File: config.mk
export PLATFORM = ihp-sg13g2
export DESIGN_NAME = gpu_ram_port_arbiter
export DESIGN_NICKNAME = d
export VERILOG_FILES = /design/src/rtl/gpu_ram_port_arbiter.sv
export SDC_FILE = /design/constraint.sdc
export NUM_CORES = 1
export LEC_CHECK = 0
export ABC_AREA = 1
export BUFFER_PORTS_ARGS = -buffer_cell sg13g2_buf_4
export CAP_MARGIN = 20
export CORE_MARGIN = 20
export CORE_UTILIZATION = 41
export DETAILED_ROUTE_END_ITERATION = 16
export MAX_ROUTING_LAYER = Metal4
export PLACE_DENSITY = 0.83
export SKIP_CTS_REPAIR_TIMING = 1
export SYNTH_ARGS = -nofsm -noshare
export SYNTH_HDL_FRONTEND = slang
export SYNTH_SLANG_ARGS = --single-unit
export TNS_END_PERCENT = 1
File: constraint.sdc
create_clock -name clock -period 1.3 [get_ports clock]
set_input_delay 0.065 -clock clock [delete_from_list [all_inputs] [get_ports clock]]
set_output_delay 0.065 -clock clock [all_outputs]
set_load 0.01 [all_outputs]
File: src/rtl/gpu_ram_port_arbiter.sv
// GPU-side port arbiter for the shared 1024x32 RAM: r0 (fixed priority), r1 and a fill engine
// share one registered command port; a tag pipeline routes read returns back to r0 or r1.
module gpu_ram_port_arbiter #(
    parameter logic [31:0] FILL_VALUE = 32'h0000_0000,
    parameter logic [9:0]  FILL_LAST  = 10'd1023
) (
    input  logic        clock,
    input  logic        reset_n,
    input  logic        r0_req,
    input  logic [9:0]  r0_addr,
    output logic        r0_ack,
    output logic        r0_rvalid,
    output logic [31:0] r0_rdata,
    input  logic        r1_req,
    input  logic        r1_we,
    input  logic [9:0]  r1_addr,
    input  logic [31:0] r1_wdata,
    output logic        r1_ack,
    output logic        r1_rvalid,
    output logic [31:0] r1_rdata,
    input  logic        fill_start,
    output logic        fill_busy,
    output logic        fill_done,
    output logic        mem_rden,
    output logic        mem_wren,
    output logic [9:0]  mem_addr,
    output logic [31:0] mem_data,
    input  logic [31:0] mem_q
);
    localparam int unsigned AW = 10;
    localparam int unsigned DW = 32;

    typedef enum logic [1:0] {FILL_IDLE, FILL_RUN, FILL_DONE} fill_state_e;
    typedef enum logic {SRC_R1, SRC_FILL} rr_src_e;
    typedef struct packed {
        logic valid;
        logic id;     // 0 = r0, 1 = r1
    } rd_tag_t;

    fill_state_e   fill_state_q, fill_state_d;
    logic [AW-1:0] fill_cnt_q, fill_cnt_d;
    logic          fill_busy_q, fill_busy_d;
    logic          fill_done_q, fill_done_d;
    rr_src_e       rr_q, rr_d;

    logic          fill_req;
    logic          r0_grant, r1_grant, fill_grant;

    logic          mem_rden_q, mem_rden_d;
    logic          mem_wren_q, mem_wren_d;
    logic          mem_id_q, mem_id_d;
    logic [AW-1:0] mem_addr_q, mem_addr_d;
    logic [DW-1:0] mem_data_q, mem_data_d;
    rd_tag_t       tag1_q;
    logic          r0_rvalid_q, r1_rvalid_q;

    // r0 always wins; r1 and fill alternate only when both compete
    always_comb begin
        fill_req   = (fill_state_q == FILL_RUN);
        r0_grant   = r0_req;
        r1_grant   = 1'b0;
        fill_grant = 1'b0;
        rr_d       = rr_q;
        if (!r0_req) begin
            if (r1_req && fill_req) begin
                if (rr_q == SRC_R1) begin
                    r1_grant = 1'b1;
                    rr_d     = SRC_FILL;
                end else begin
                    fill_grant = 1'b1;
                    rr_d       = SRC_R1;
                end
            end else begin
                r1_grant   = r1_req;
                fill_grant = fill_req;
            end
        end
    end

    // Fill engine next state
    always_comb begin
        fill_state_d = fill_state_q;
        fill_cnt_d   = fill_cnt_q;
        fill_busy_d  = fill_busy_q;
        fill_done_d  = 1'b0;
        unique case (fill_state_q)
            FILL_IDLE: begin
                if (fill_start) begin
                    fill_state_d = FILL_RUN;
                    fill_cnt_d   = '0;
                    fill_busy_d  = 1'b1;
                end
            end
            FILL_RUN: begin
                if (fill_grant) begin
                    if (fill_cnt_q == FILL_LAST) begin
                        fill_state_d = FILL_DONE;
                        fill_busy_d  = 1'b0;
                        fill_done_d  = 1'b1;
                    end else begin
                        fill_cnt_d = fill_cnt_q + AW'(1);
                    end
                end
            end
            FILL_DONE: fill_state_d = FILL_IDLE;
            default: begin
                fill_state_d = FILL_IDLE;
                fill_busy_d  = 1'b0;
            end
        endcase
    end

    // Command for the RAM; address and data hold when nothing is granted
    always_comb begin
        mem_rden_d = r0_grant | (r1_grant & ~r1_we);
        mem_wren_d = (r1_grant & r1_we) | fill_grant;
        mem_id_d   = r1_grant;
        mem_addr_d = mem_addr_q;
        mem_data_d = mem_data_q;
        if (r0_grant) begin
            mem_addr_d = r0_addr;
        end else if (r1_grant) begin
            mem_addr_d = r1_addr;
            if (r1_we) begin
                mem_data_d = r1_wdata;
            end
        end else if (fill_grant) begin
            mem_addr_d = fill_cnt_q;
            mem_data_d = FILL_VALUE;
        end
    end

    always_ff @(posedge clock or negedge reset_n) begin
        if (!reset_n) begin
            fill_state_q <= FILL_IDLE;
            fill_cnt_q   <= '0;
            fill_busy_q  <= 1'b0;
            fill_done_q  <= 1'b0;
            rr_q         <= SRC_R1;
            mem_rden_q   <= 1'b0;
            mem_wren_q   <= 1'b0;
            mem_id_q     <= 1'b0;
            mem_addr_q   <= '0;
            mem_data_q   <= '0;
            tag1_q       <= '0;
            r0_rvalid_q  <= 1'b0;
            r1_rvalid_q  <= 1'b0;
        end else begin
            fill_state_q <= fill_state_d;
            fill_cnt_q   <= fill_cnt_d;
            fill_busy_q  <= fill_busy_d;
            fill_done_q  <= fill_done_d;
            rr_q         <= rr_d;
            mem_rden_q   <= mem_rden_d;
            mem_wren_q   <= mem_wren_d;
            mem_id_q     <= mem_id_d;
            mem_addr_q   <= mem_addr_d;
            mem_data_q   <= mem_data_d;
            // Two tag stages track the RAM's address and output registers
            tag1_q.valid <= mem_rden_q;
            tag1_q.id    <= mem_id_q;
            r0_rvalid_q  <= tag1_q.valid & ~tag1_q.id;
            r1_rvalid_q  <= tag1_q.valid & tag1_q.id;
        end
    end

    assign r0_ack    = r0_grant;
    assign r1_ack    = r1_grant;
    assign r0_rvalid = r0_rvalid_q;
    assign r1_rvalid = r1_rvalid_q;
    assign r0_rdata  = mem_q;
    assign r1_rdata  = mem_q;
    assign fill_busy = fill_busy_q;
    assign fill_done = fill_done_q;
    assign mem_rden  = mem_rden_q;
    assign mem_wren  = mem_wren_q;
    assign mem_addr  = mem_addr_q;
    assign mem_data  = mem_data_q;

endmodule
==> run summary, run 1 <==
status = finished with violations
failing checks = fanout limit
multi-input logic area = 1670 um^2
core box area = 13300 um^2
switch share = 21.5%
total wire length = 14500 um
fillers = 617
Sequential Area = 3140 um^2
max-slew violation count = 0
Yosys top cell by area = dfrbpq_1
unrepaired setup endpoints after global routing = yes
Final nets = 617
Die Y = 158 um
Port Buffers = 107
area delta synth->final = 47.1%
DR vias = 2914
Worst-Skew Late Latency = 0.33 ns
die area = 25000 um^2
post-synthesis cell type count = 24
total grt overflow = 0
CTS tree = done
pre-CTS setup slack = 0.0381 ns
vias per cell = 5.55
P_int = 4800 uW
starting density of the core = 42.9%
Synth area leaders = dfrbpq_1 (55%), buf_1 (9.4%), o21ai_1 (7.8%)
Period minus WS final = 1.26 ns
Max Clock Skew = 0.00708 ns
Power Density = 727 nW/um^2
H-tree depth = 4
ANT cells = 0
clock share of power = 24.1%
Flop pwr share = 53.5%
Max IR drop VDD = 11000 uV
sequential fraction of the synthesis area = 54.9%
Rel. slew slack = 90.6%
largest net degree at the start of global routing = 17
FF-to-FF path depth = 9
first-pass GRT wire length = 18900 um
dpl hpwl = 10300 um
Fmax = 794 MHz
total CTS buffers = 17
I/O pins = 204
die width = 158 um
Reg2Reg Setup Slack = 0.04 ns
reg2reg start = fill_cnt_q[0]
final hold vios = 0
mapped cell area = 5720 um^2
pins over their fanout limit = 1
FP Rows = 30
drt wl/cell = 27.6 um
commonest non-fill, non-tap cell in the layout = buf_4
syn nets = 474
syn avg cell area = 14.9 um^2
CP Launch Type = flop
max_cap viols = 0
Overall Power = 6110 uW
Gate power share = 22.3%
fraction of layout instances using a drive strength above 1 = 29.3%
Placer Congestion = 0.673
Setup crit end kind = flop
Worst Hold Class = primary input to flop
number of DRC violations after detailed-routing iteration 0 = 167
Worst Setup SP = fill_cnt_q[0]
Total GRT Usage = 9.57%
worst r2r dst = fill_cnt_q[2]
First-pass DRT Iterations = 4
DRC viols = 0
antenna violations before repair = 0
clk slew on worst S/H paths = 0.03 ns
n_taps = 0
CP Data Arrival Time = 1.45 ns
most frequent cells in the layout = buf_4 (110), dfrbpq_1 (64), dlygate4sd3_1 (50)
CTS root buf = buf_4
post-route setup slack = 0.0410 ns
Main synth FF type = dfrbpq_1
critical path class = flop to flop
Synth top area share = 54.9%
final setup vio count = 0
clock tree buffer depth = 2
P_sw = 1310 uW
CP endpoint = fill_cnt_q[2]
Critical Path RT = 1.49 ns
vias in the first global route = 2738
Synth Register Bits = 64
Final Cycle Share = 96.8%
Syn. warnings = 1
clock sinks = 64
crit-path max FO = 6
Mapped Cells = 384
post-detailed-route count of antenna-violating nets = 0
LEAKAGE = 0.398 uW
pin slew with the least headroom to its limit = 0.237 ns
worst min path at each step:
stage | endpoint | cells past startpoint | startpoint
2_1_floorplan | mem_rden | 1 | r1_we
5_1_grt | mem_addr[7] | 5 | r1_addr[7]
6_report | mem_addr[7] | 5 | r1_addr[7]
3_5_place_dp | r0_rdata[5] | 0 | mem_q[5]
4_1_cts | mem_data[15] | 3 | r1_wdata[15]
3_3_place_gp | r0_rdata[5] | 0 | mem_q[5]
sequential cells by signal, summed over array words and instances, names as in the netlist:
signal	count
fill_busy	1
fill_cnt_q	10
fill_done	1
fill_state_q	2
mem_addr	10
mem_data	32
mem_id_q	1
mem_rden	1
mem_wren	1
r0_rvalid	1
r1_rvalid	1
rr_q	1
tag1_q	2
synth_stat cells, types with 2 or more instances:
master	number
nand2_1	29
inv_1	49
nor3_2	2
nand3b_1	3
o21ai_1	49
buf_2	8
nor2_1	21
nand3_1	38
or2_2	3
dfrbpq_1	64
nor2b_1	2
nand2b_1	4
a21oi_1	17
a22oi_1	5
nand2_2	3
nor3_1	6
buf_1	74
final cells by class:
class | instances | share of cell area [%]
clock buffers | 17 | 4.66
multi-input cells | 187 | 19.9
inverters | 50 | 3.32
flip-flops and latches | 64 | 37.3
repair buffers | 207 | 34.8
layer usage:
layer / vias to the layer above / share of wire (%) / wire length, um / GRT usage (%)
Metal1: 1504 / - / - / -
Metal2: 1350 / 54 / 7770 / 16.1
Metal3: 60 / 45 / 6470 / 11.9
Metal4: 0 / 1.7 / 246 / 0.0928
Metal5: - / 0 / 0 / -
critical path: stages (launching register included):
cell,delay (ns)
dfrbpq_1,0.19
nand2_2,0.09
nor3_2,0.09
nand4_1,0.16
nor3_2,0.17
a21oi_2,0.10
nor2_2,0.08
buf_2,0.12
nand2_1,0.06
o21ai_1,0.05
kinds of logic after synthesis:
| family | after synthesis | share of synthesized area [%] |
|---|---|---|
| xor gates and xnor gates | 1 | 0.254 |
| and+or+nand+nor | 113 | 17.0 |
| DFF | 64 | 54.9 |
| buffers and inverters | 133 | 15.9 |
| AOI/OAI and AO/OA | 73 | 11.9 |
through the flow:
step           cells  utilization (%)  hold slack (ns)  instance area, um^2  setup TNS, ns
2_1_floorplan    384                -            0.148                 5720              0
3_3_place_gp     455             53.5            0.130                 7140              0
3_5_place_dp     455             53.5            0.130                 7140              0
4_1_cts          472             56.4           -0.115                 7530         -0.185
5_1_grt          525             63.0          0.00815                 8410         -0.420
6_report         525             63.0          0.00413                 8410              0
power groups by stage:
| stage | sequential, uW | combinational [uW] | clock (uW) |
|---|---|---|---|
| after detailed placement | 3290 | 1220 | 0 |
| after floorplan | 3310 | 532 | 0 |
| after global placement | 3280 | 1180 | 0 |
| after global routing | 3300 | 1470 | 1570 |
| final | 3270 | 1360 | 1470 |
| after CTS | 3260 | 1230 | 1480 |
Note: power is estimated with default switching activity, not from simulation.
==> run 2, diff against run 1 <==
Settings changed: ABC_AREA 1 to not set, CORE_UTILIZATION 41 to 42.
==> run summary, run 2 <==
status = finished with violations
failing checks = hold timing, fanout limit
CP Launch Type = flop
post-detailed-route count of antenna-violating nets = 0 (unchanged)
n_taps = 0 (unchanged)
pin slew with the least headroom to its limit = 0.306 ns (+0.0692 ns)
vias per cell = 5.97 (+7.5%)
sequential fraction of the synthesis area = 51.9% (-3.0 points)
CP max stage cell = dfrbpq_1
total grt overflow = 0 (unchanged)
Period minus WS final = 1.21 ns (-0.0537 ns)
Placer Congestion = 0.669 (-0.51%)
number of DRC violations after detailed-routing iteration 0 = 174 (+4.2%)
fillers = 659 (+6.8%)
DR vias = 2805 (-3.7%)
Top cell by count, worst path = buf_1
largest net degree at the start of global routing = 17 (unchanged)
Post-DP Area = 7170 um^2 (+0.46%)
worst hold start = r0_addr[3]
unrepaired setup endpoints after global routing = no
Total GRT Usage = 9.41% (-0.16 points)
Yosys top cell by area = dfrbpq_1
Synth top area share = 51.9% (-3.0 points)
Synth area leaders = dfrbpq_1 (52%), mux2_1 (13%), buf_1 (8.8%)
WL Metal2 = 8230 um (+5.9%)
H-tree depth = 4 (unchanged)
Final Cycle Share = 92.7% (-4.1 points)
commonest cells in the netlist = buf_1 (73), dfrbpq_1 (64), mux2_1 (42)
crit-path max FO = 6 (unchanged)
starting density of the core = 43.2% (+0.30 points)
total wire length = 13900 um (-4.1%)
Worst Setup SP = fill_state_q[0]
max_cap viols = 0 (unchanged)
reg2reg start = fill_state_q[0]
clk slew on worst S/H paths = 0.03 ns (about the same)
critical path class = flop to flop
Mapped Cells = 344 (-10%)
CP Data Arrival Time = 1.39 ns (-0.06 ns)
Die Y = 160 um (+1.2%)
fraction of layout instances using a drive strength above 1 = 28.3% (-1.0 points)
Main synth FF type = dfrbpq_1
Overall Power = 6090 uW (-0.27%)
mapped cell area = 6040 um^2 (+5.7%)
CTS tree = done
largest stage delay on the critical path = 0.21 ns (+0.02 ns)
CTS root buf = buf_4
crit-path cells = nor2b_2 > buf_1 > or3_1 > nor2b_1 > buf_1 > a21oi_1
Rel. slew slack = 87.8% (-2.8 points)
First-pass DRT Iterations = 4 (unchanged)
Synth Register Bits = 64 (unchanged)
final hold vios = 1 (+1)
dpl hpwl = 10400 um (+1.4%)
Critical Path RT = 1.49 ns (about the same)
die area = 25600 um^2 (+2.4%)
LEAKAGE = 0.447 uW (+12%)
multi-input logic area = 2060 um^2 (+23%)
die width = 160 um (+1.2%)
Worst-Skew Late Latency = 0.32 ns (about the same)
Max Clock Skew = 0.00401 ns (-0.00307 ns)
max-slew violation count = 0 (unchanged)
Largest register FFs = 32 (unchanged)
syn avg cell area = 17.6 um^2 (+18%)
I/O pins = 204 (unchanged)
syn nets = 434 (-8.4%)
total negative slack = 0 ns (unchanged)
vias in the first global route = 2718 (-0.73%)
clock tree buffer depth = 2 (unchanged)
Sequential Area = 3140 um^2 (unchanged)
Max IR drop VDD = 11500 uV (+4.2%)
Setup crit end kind = flop
final non-filler cell total = 470 (-10%)
Port Buffers = 107 (unchanged)
final setup vio count = 0 (unchanged)
drt wl/cell = 29.6 um (+7.2%)
Fmax = 830 MHz (+4.5%)
most frequent cells in the layout = buf_4 (108), dfrbpq_1 (64), mux2_1 (42), dlygate4sd3_1 (42), and2_1 (38)
hold slack = -0.00383 ns (-0.00796 ns)
WL Metal4 = 533 um (+120%)
Worst Hold Class = primary input to flop
antenna violations before repair = 0 (unchanged)
area delta synth->final = 36.6%
FP Rows = 31 (+3.3%)
pins over their fanout limit = 1 (unchanged)
Cells after DPL = 411 (-9.7%)
core box area = 14000 um^2 (+5.0%)
first-pass GRT wire length = 19500 um (+3.2%)
clock sinks = 64 (unchanged)
Syn. warnings = 1 (unchanged)
Reg2Reg Setup Slack = 0.09 ns (+0.05 ns)
commonest non-fill, non-tap cell in the layout = buf_4
most common cell in the netlist = buf_1
Power Density = 738 nW/um^2 (+1.5%)
DRC viols = 0 (unchanged)
Final nets = 562 (-8.9%)
wire length on Metal3 = 5140 um (-21%)
ANT cells = 0 (unchanged)
post-synthesis cell type count = 30 (+25%)
finished layout cell area = 8260 um^2 (-1.8%)
total CTS buffers = 17 (unchanged)
## run 2: routing by layer
metal	GRT usage, %	vias up	share of wire (%)
Metal3	9.49	98	37
Metal4	0.159	0	3.8
Metal5	-	-	0
Metal1	-	1383	-
Metal2	18.6	1324	59
## run 2: layout make-up
cell class	instances	share of cell area, %
flip-flops and latches	64	38.0
clock buffers	17	4.75
repair buffers	189	30.7
multi-input cells	176	25.0
inverters	24	1.58
## run 2: cell families (layout without fill, tap and decap cells)
group,Yosys count,in the layout,share of synthesized area (%)
buf+inv,104,230,14.1
compound gates,40,40,6.39
xor+xnor,1,1,0.240
simple gates,93,93,14.8
mux,42,42,12.6
flops,64,64,51.9
## run 2: path summary, 6_finish.rpt
kind                           endpoint  cells after the start
setup / recovery            mem_addr[9]                      6
max in group asynchronous   mem_addr[0]                      4
setup reg to reg            mem_addr[9]                      6
hold / removal              mem_addr[3]                      4
hold reg to reg               tag1_q[0]                      0
min in group asynchronous  mem_data[14]                      2
## run 2: worst max-delay path, delay by kind of cell, from the launching register on
family                 cells  cell delay [ns]
AOI/OAI and AO/OA          1             0.11
DFF                        1             0.21
buffers and inverters      2             0.29
and+or+nand+nor            3             0.47
## run 2: report_power, final
group	internal, uW	switching (uW)	total (uW)
combinational	767	545	1310
clock	923	517	1440
sequential	3150	191	3340
## run 2: through the flow
stage | worst slack, ns | hold slack [ns] | util (%)
2_1_floorplan | 0.231 | 0.162 | -
3_3_place_gp | 0.133 | 0.130 | 51.2
3_5_place_dp | 0.0605 | 0.130 | 51.2
4_1_cts | 0.0300 | -0.0670 | 54.0
5_1_grt | 0.00213 | 0.00238 | 59.0
6_report | 0.0948 | -0.00383 | 59.0
==> run 3, diff against run 2 <==
--- a/config.mk
+++ b/config.mk
@@ -8,9 +8,11 @@
 export BUFFER_PORTS_ARGS = -buffer_cell sg13g2_buf_4
 export CAP_MARGIN = 20
+export CELL_PAD_IN_SITES_DETAIL_PLACEMENT = 1
+export CELL_PAD_IN_SITES_GLOBAL_PLACEMENT = 2
 export CORE_MARGIN = 20
-export CORE_UTILIZATION = 42
+export CORE_UTILIZATION = 25
 export DETAILED_ROUTE_END_ITERATION = 16
 export MAX_ROUTING_LAYER = Metal4
-export PLACE_DENSITY = 0.83
+export PLACE_DENSITY = 0.82
 export SKIP_CTS_REPAIR_TIMING = 1
 export SYNTH_ARGS = -nofsm -noshare
==> constraint.sdc (replaced) <==
create_clock -name clock -period 1.1 [get_ports clock]
set_input_delay 0.22 -clock clock [delete_from_list [all_inputs] [get_ports clock]]
set_output_delay 0.22 -clock clock [all_outputs]
set_load 0.01 [all_outputs]
==> run summary, run 3 (synthesis results as in run 2) <==
status = finished with violations
failing checks = fanout limit, setup timing
Overall Power = 8630 uW (+42%)
pre-CTS setup slack = -0.0922 ns (-0.153 ns)
final setup vio count = 21 (+21)
die area = 38200 um^2 (+49%)
drt wl/cell = 29.8 um (+0.83%)
number of DRC violations after detailed-routing iteration 0 = 74 (-57%)
area delta synth->final = 40.1%
core box area = 23400 um^2 (+67%)
I/O pins = 204 (unchanged)
finished layout cell area = 8470 um^2 (+2.5%)
LEAKAGE = 0.975 uW (+120%)
max_cap viols = 0 (unchanged)
Power Density = 1020 nW/um^2 (+38%)
most frequent cells in the layout = buf_4 (110), dfrbpq_1 (63), buf_1 (47)
first-pass GRT wire length = 21300 um (+9.1%)
CTS root buf = buf_8
total wire length = 13800 um (-0.67%)
Port Buffers = 107 (unchanged)
Die Y = 195 um (+22%)
antenna violations before repair = 0 (unchanged)
DR vias = 2630 (-6.2%)
Final Util = 36.1% (-23 points)
total grt overflow = 0 (unchanged)
Critical Path RT = 0.88 ns (-0.61 ns)
Placer Congestion = 0.696 (+4.1%)
Largest register FFs = 32 (unchanged)
P_int = 6930 uW (+43%)
clk slew on worst S/H paths = 0.03 ns (about the same)
vias in the first global route = 3001 (+10%)
clock share of power = 34.9% (+11 points)
pin slew with the least headroom to its limit = 0.202 ns (-0.104 ns)
starting density of the core = 25.8% (-17 points)
Rel. slew slack = 92.0% (+4.2 points)
FP Rows = 40 (+29%)
Fmax = 875 MHz
clock tree buffer depth = 2 (unchanged)
Gate power share = 19.7% (-1.8 points)
commonest non-fill, non-tap cell in the layout = buf_4
Setup crit end kind = primary output
unrepaired setup endpoints after global routing = yes
die width = 195 um (+22%)
First-pass DRT Iterations = 4 (unchanged)
n_taps = 0 (unchanged)
critical path class = flop to primary output
H-tree depth = 4 (unchanged)
P_sw = 1700 uW (+36%)
DRC viols = 0 (unchanged)
post-route setup slack = -0.0430 ns (-0.138 ns)
clock sinks = 64 (unchanged)
CTS tree = done
dpl hpwl = 11300 um (+8.3%)
fillers = 1601 (+140%)
Worst-Skew Late Latency = 0.29 ns (-0.03 ns)
total negative slack = -0.290 ns (-0.290 ns)
post-detailed-route count of antenna-violating nets = 0 (unchanged)
Max IR drop VDD = 5640 uV (-51%)
Worst Hold Class = primary input to async pin
ANT cells = 0 (unchanged)
CP Data Arrival Time = 0.92 ns (-0.47 ns)
fraction of layout instances using a drive strength above 1 = 34.8% (+6.5 points)
Flop pwr share = 45.4% (-9.4 points)
CP Launch Type = flop
total CTS buffers = 17 (unchanged)
pins over their fanout limit = 1 (unchanged)
crit-path max FO = 7 (+1)
Final nets = 555 (-1.2%)
largest net degree at the start of global routing = 17 (unchanged)
Total GRT Usage = 6.77% (-2.6 points)
vias per cell = 5.68 (-4.8%)
Max Clock Skew = 0.0121 ns (+0.00807 ns)
Final Cycle Share = 104%
max-slew violation count = 0 (unchanged)
Post-DP Area = 7530 um^2 (+5.0%)
final hold vios = 0 (-1)
switch share = 19.7% (-0.86 points)
Period minus WS final = 1.14 ns
-- run 3: cell types whose count changed in the layout (fill, tap and decap cells not counted), sizes merged --
cell | before | now
dlygate4sd3 | 42 | 0
buf | 164 | 199
-- run 3: worst paths after layout --
path / startpoint / to / cells after the start / slack, ns
hold reg to reg: mem_id_q / tag1_q[0] / 0 / 0.20
min in group clock: r1_we / mem_rden / 3 / 0.16
setup reg to reg: fill_state_q[0] / mem_data[7] / 8 / -0.03
hold / removal: reset_n / mem_data[4] / 1 / 0.14
max in group asynchronous: reset_n / mem_data[31] / 3 / 0.61
setup / recovery: fill_state_q[0] / r1_ack / 5 / -0.04
-- run 3: worst max-delay path, cell delays in order, from the launching register on --
cell      delay [ns]
dfrbpq_2        0.18
nor2b_2         0.13
a21oi_2         0.09
buf_8           0.09
buf_16          0.08
buf_16          0.07
-- run 3: metal layers --
metal / track usage (%) / routed length (um) / up-vias
Metal1: - / - / 1371
Metal4: 0.277 / 219 / 0
Metal3: 7.49 / 5920 / 56
Metal2: 12.3 / 7680 / 1203
Metal5: - / 0 / -
-- run 3: final cells by class --
class	instances	area [um^2]	area share, %
Clock buffer	17	749	8.85
Inverter	24	131	1.54
Timing Repair Buffer	182	2370	28.0
Sequential cell	64	3140	37.1
Multi-Input combinational cell	176	2080	24.6
-- run 3: stage by stage --
step           hold slack (ns)  cells
2_1_floorplan            0.184    344
3_3_place_gp             0.187    433
3_5_place_dp             0.188    433
4_1_cts                  0.125    450
5_1_grt                 0.0998    463
6_report                 0.139    463
-- run 3: power by group through the flow --
stage	sequential [uW]	clock [uW]	combinational, uW
6_report	3920	3010	1700
4_1_cts	3930	3070	1660
5_1_grt	3960	3170	1850
3_5_place_dp	3950	0	1650
3_3_place_gp	3940	0	1610
2_1_floorplan	3960	0	889
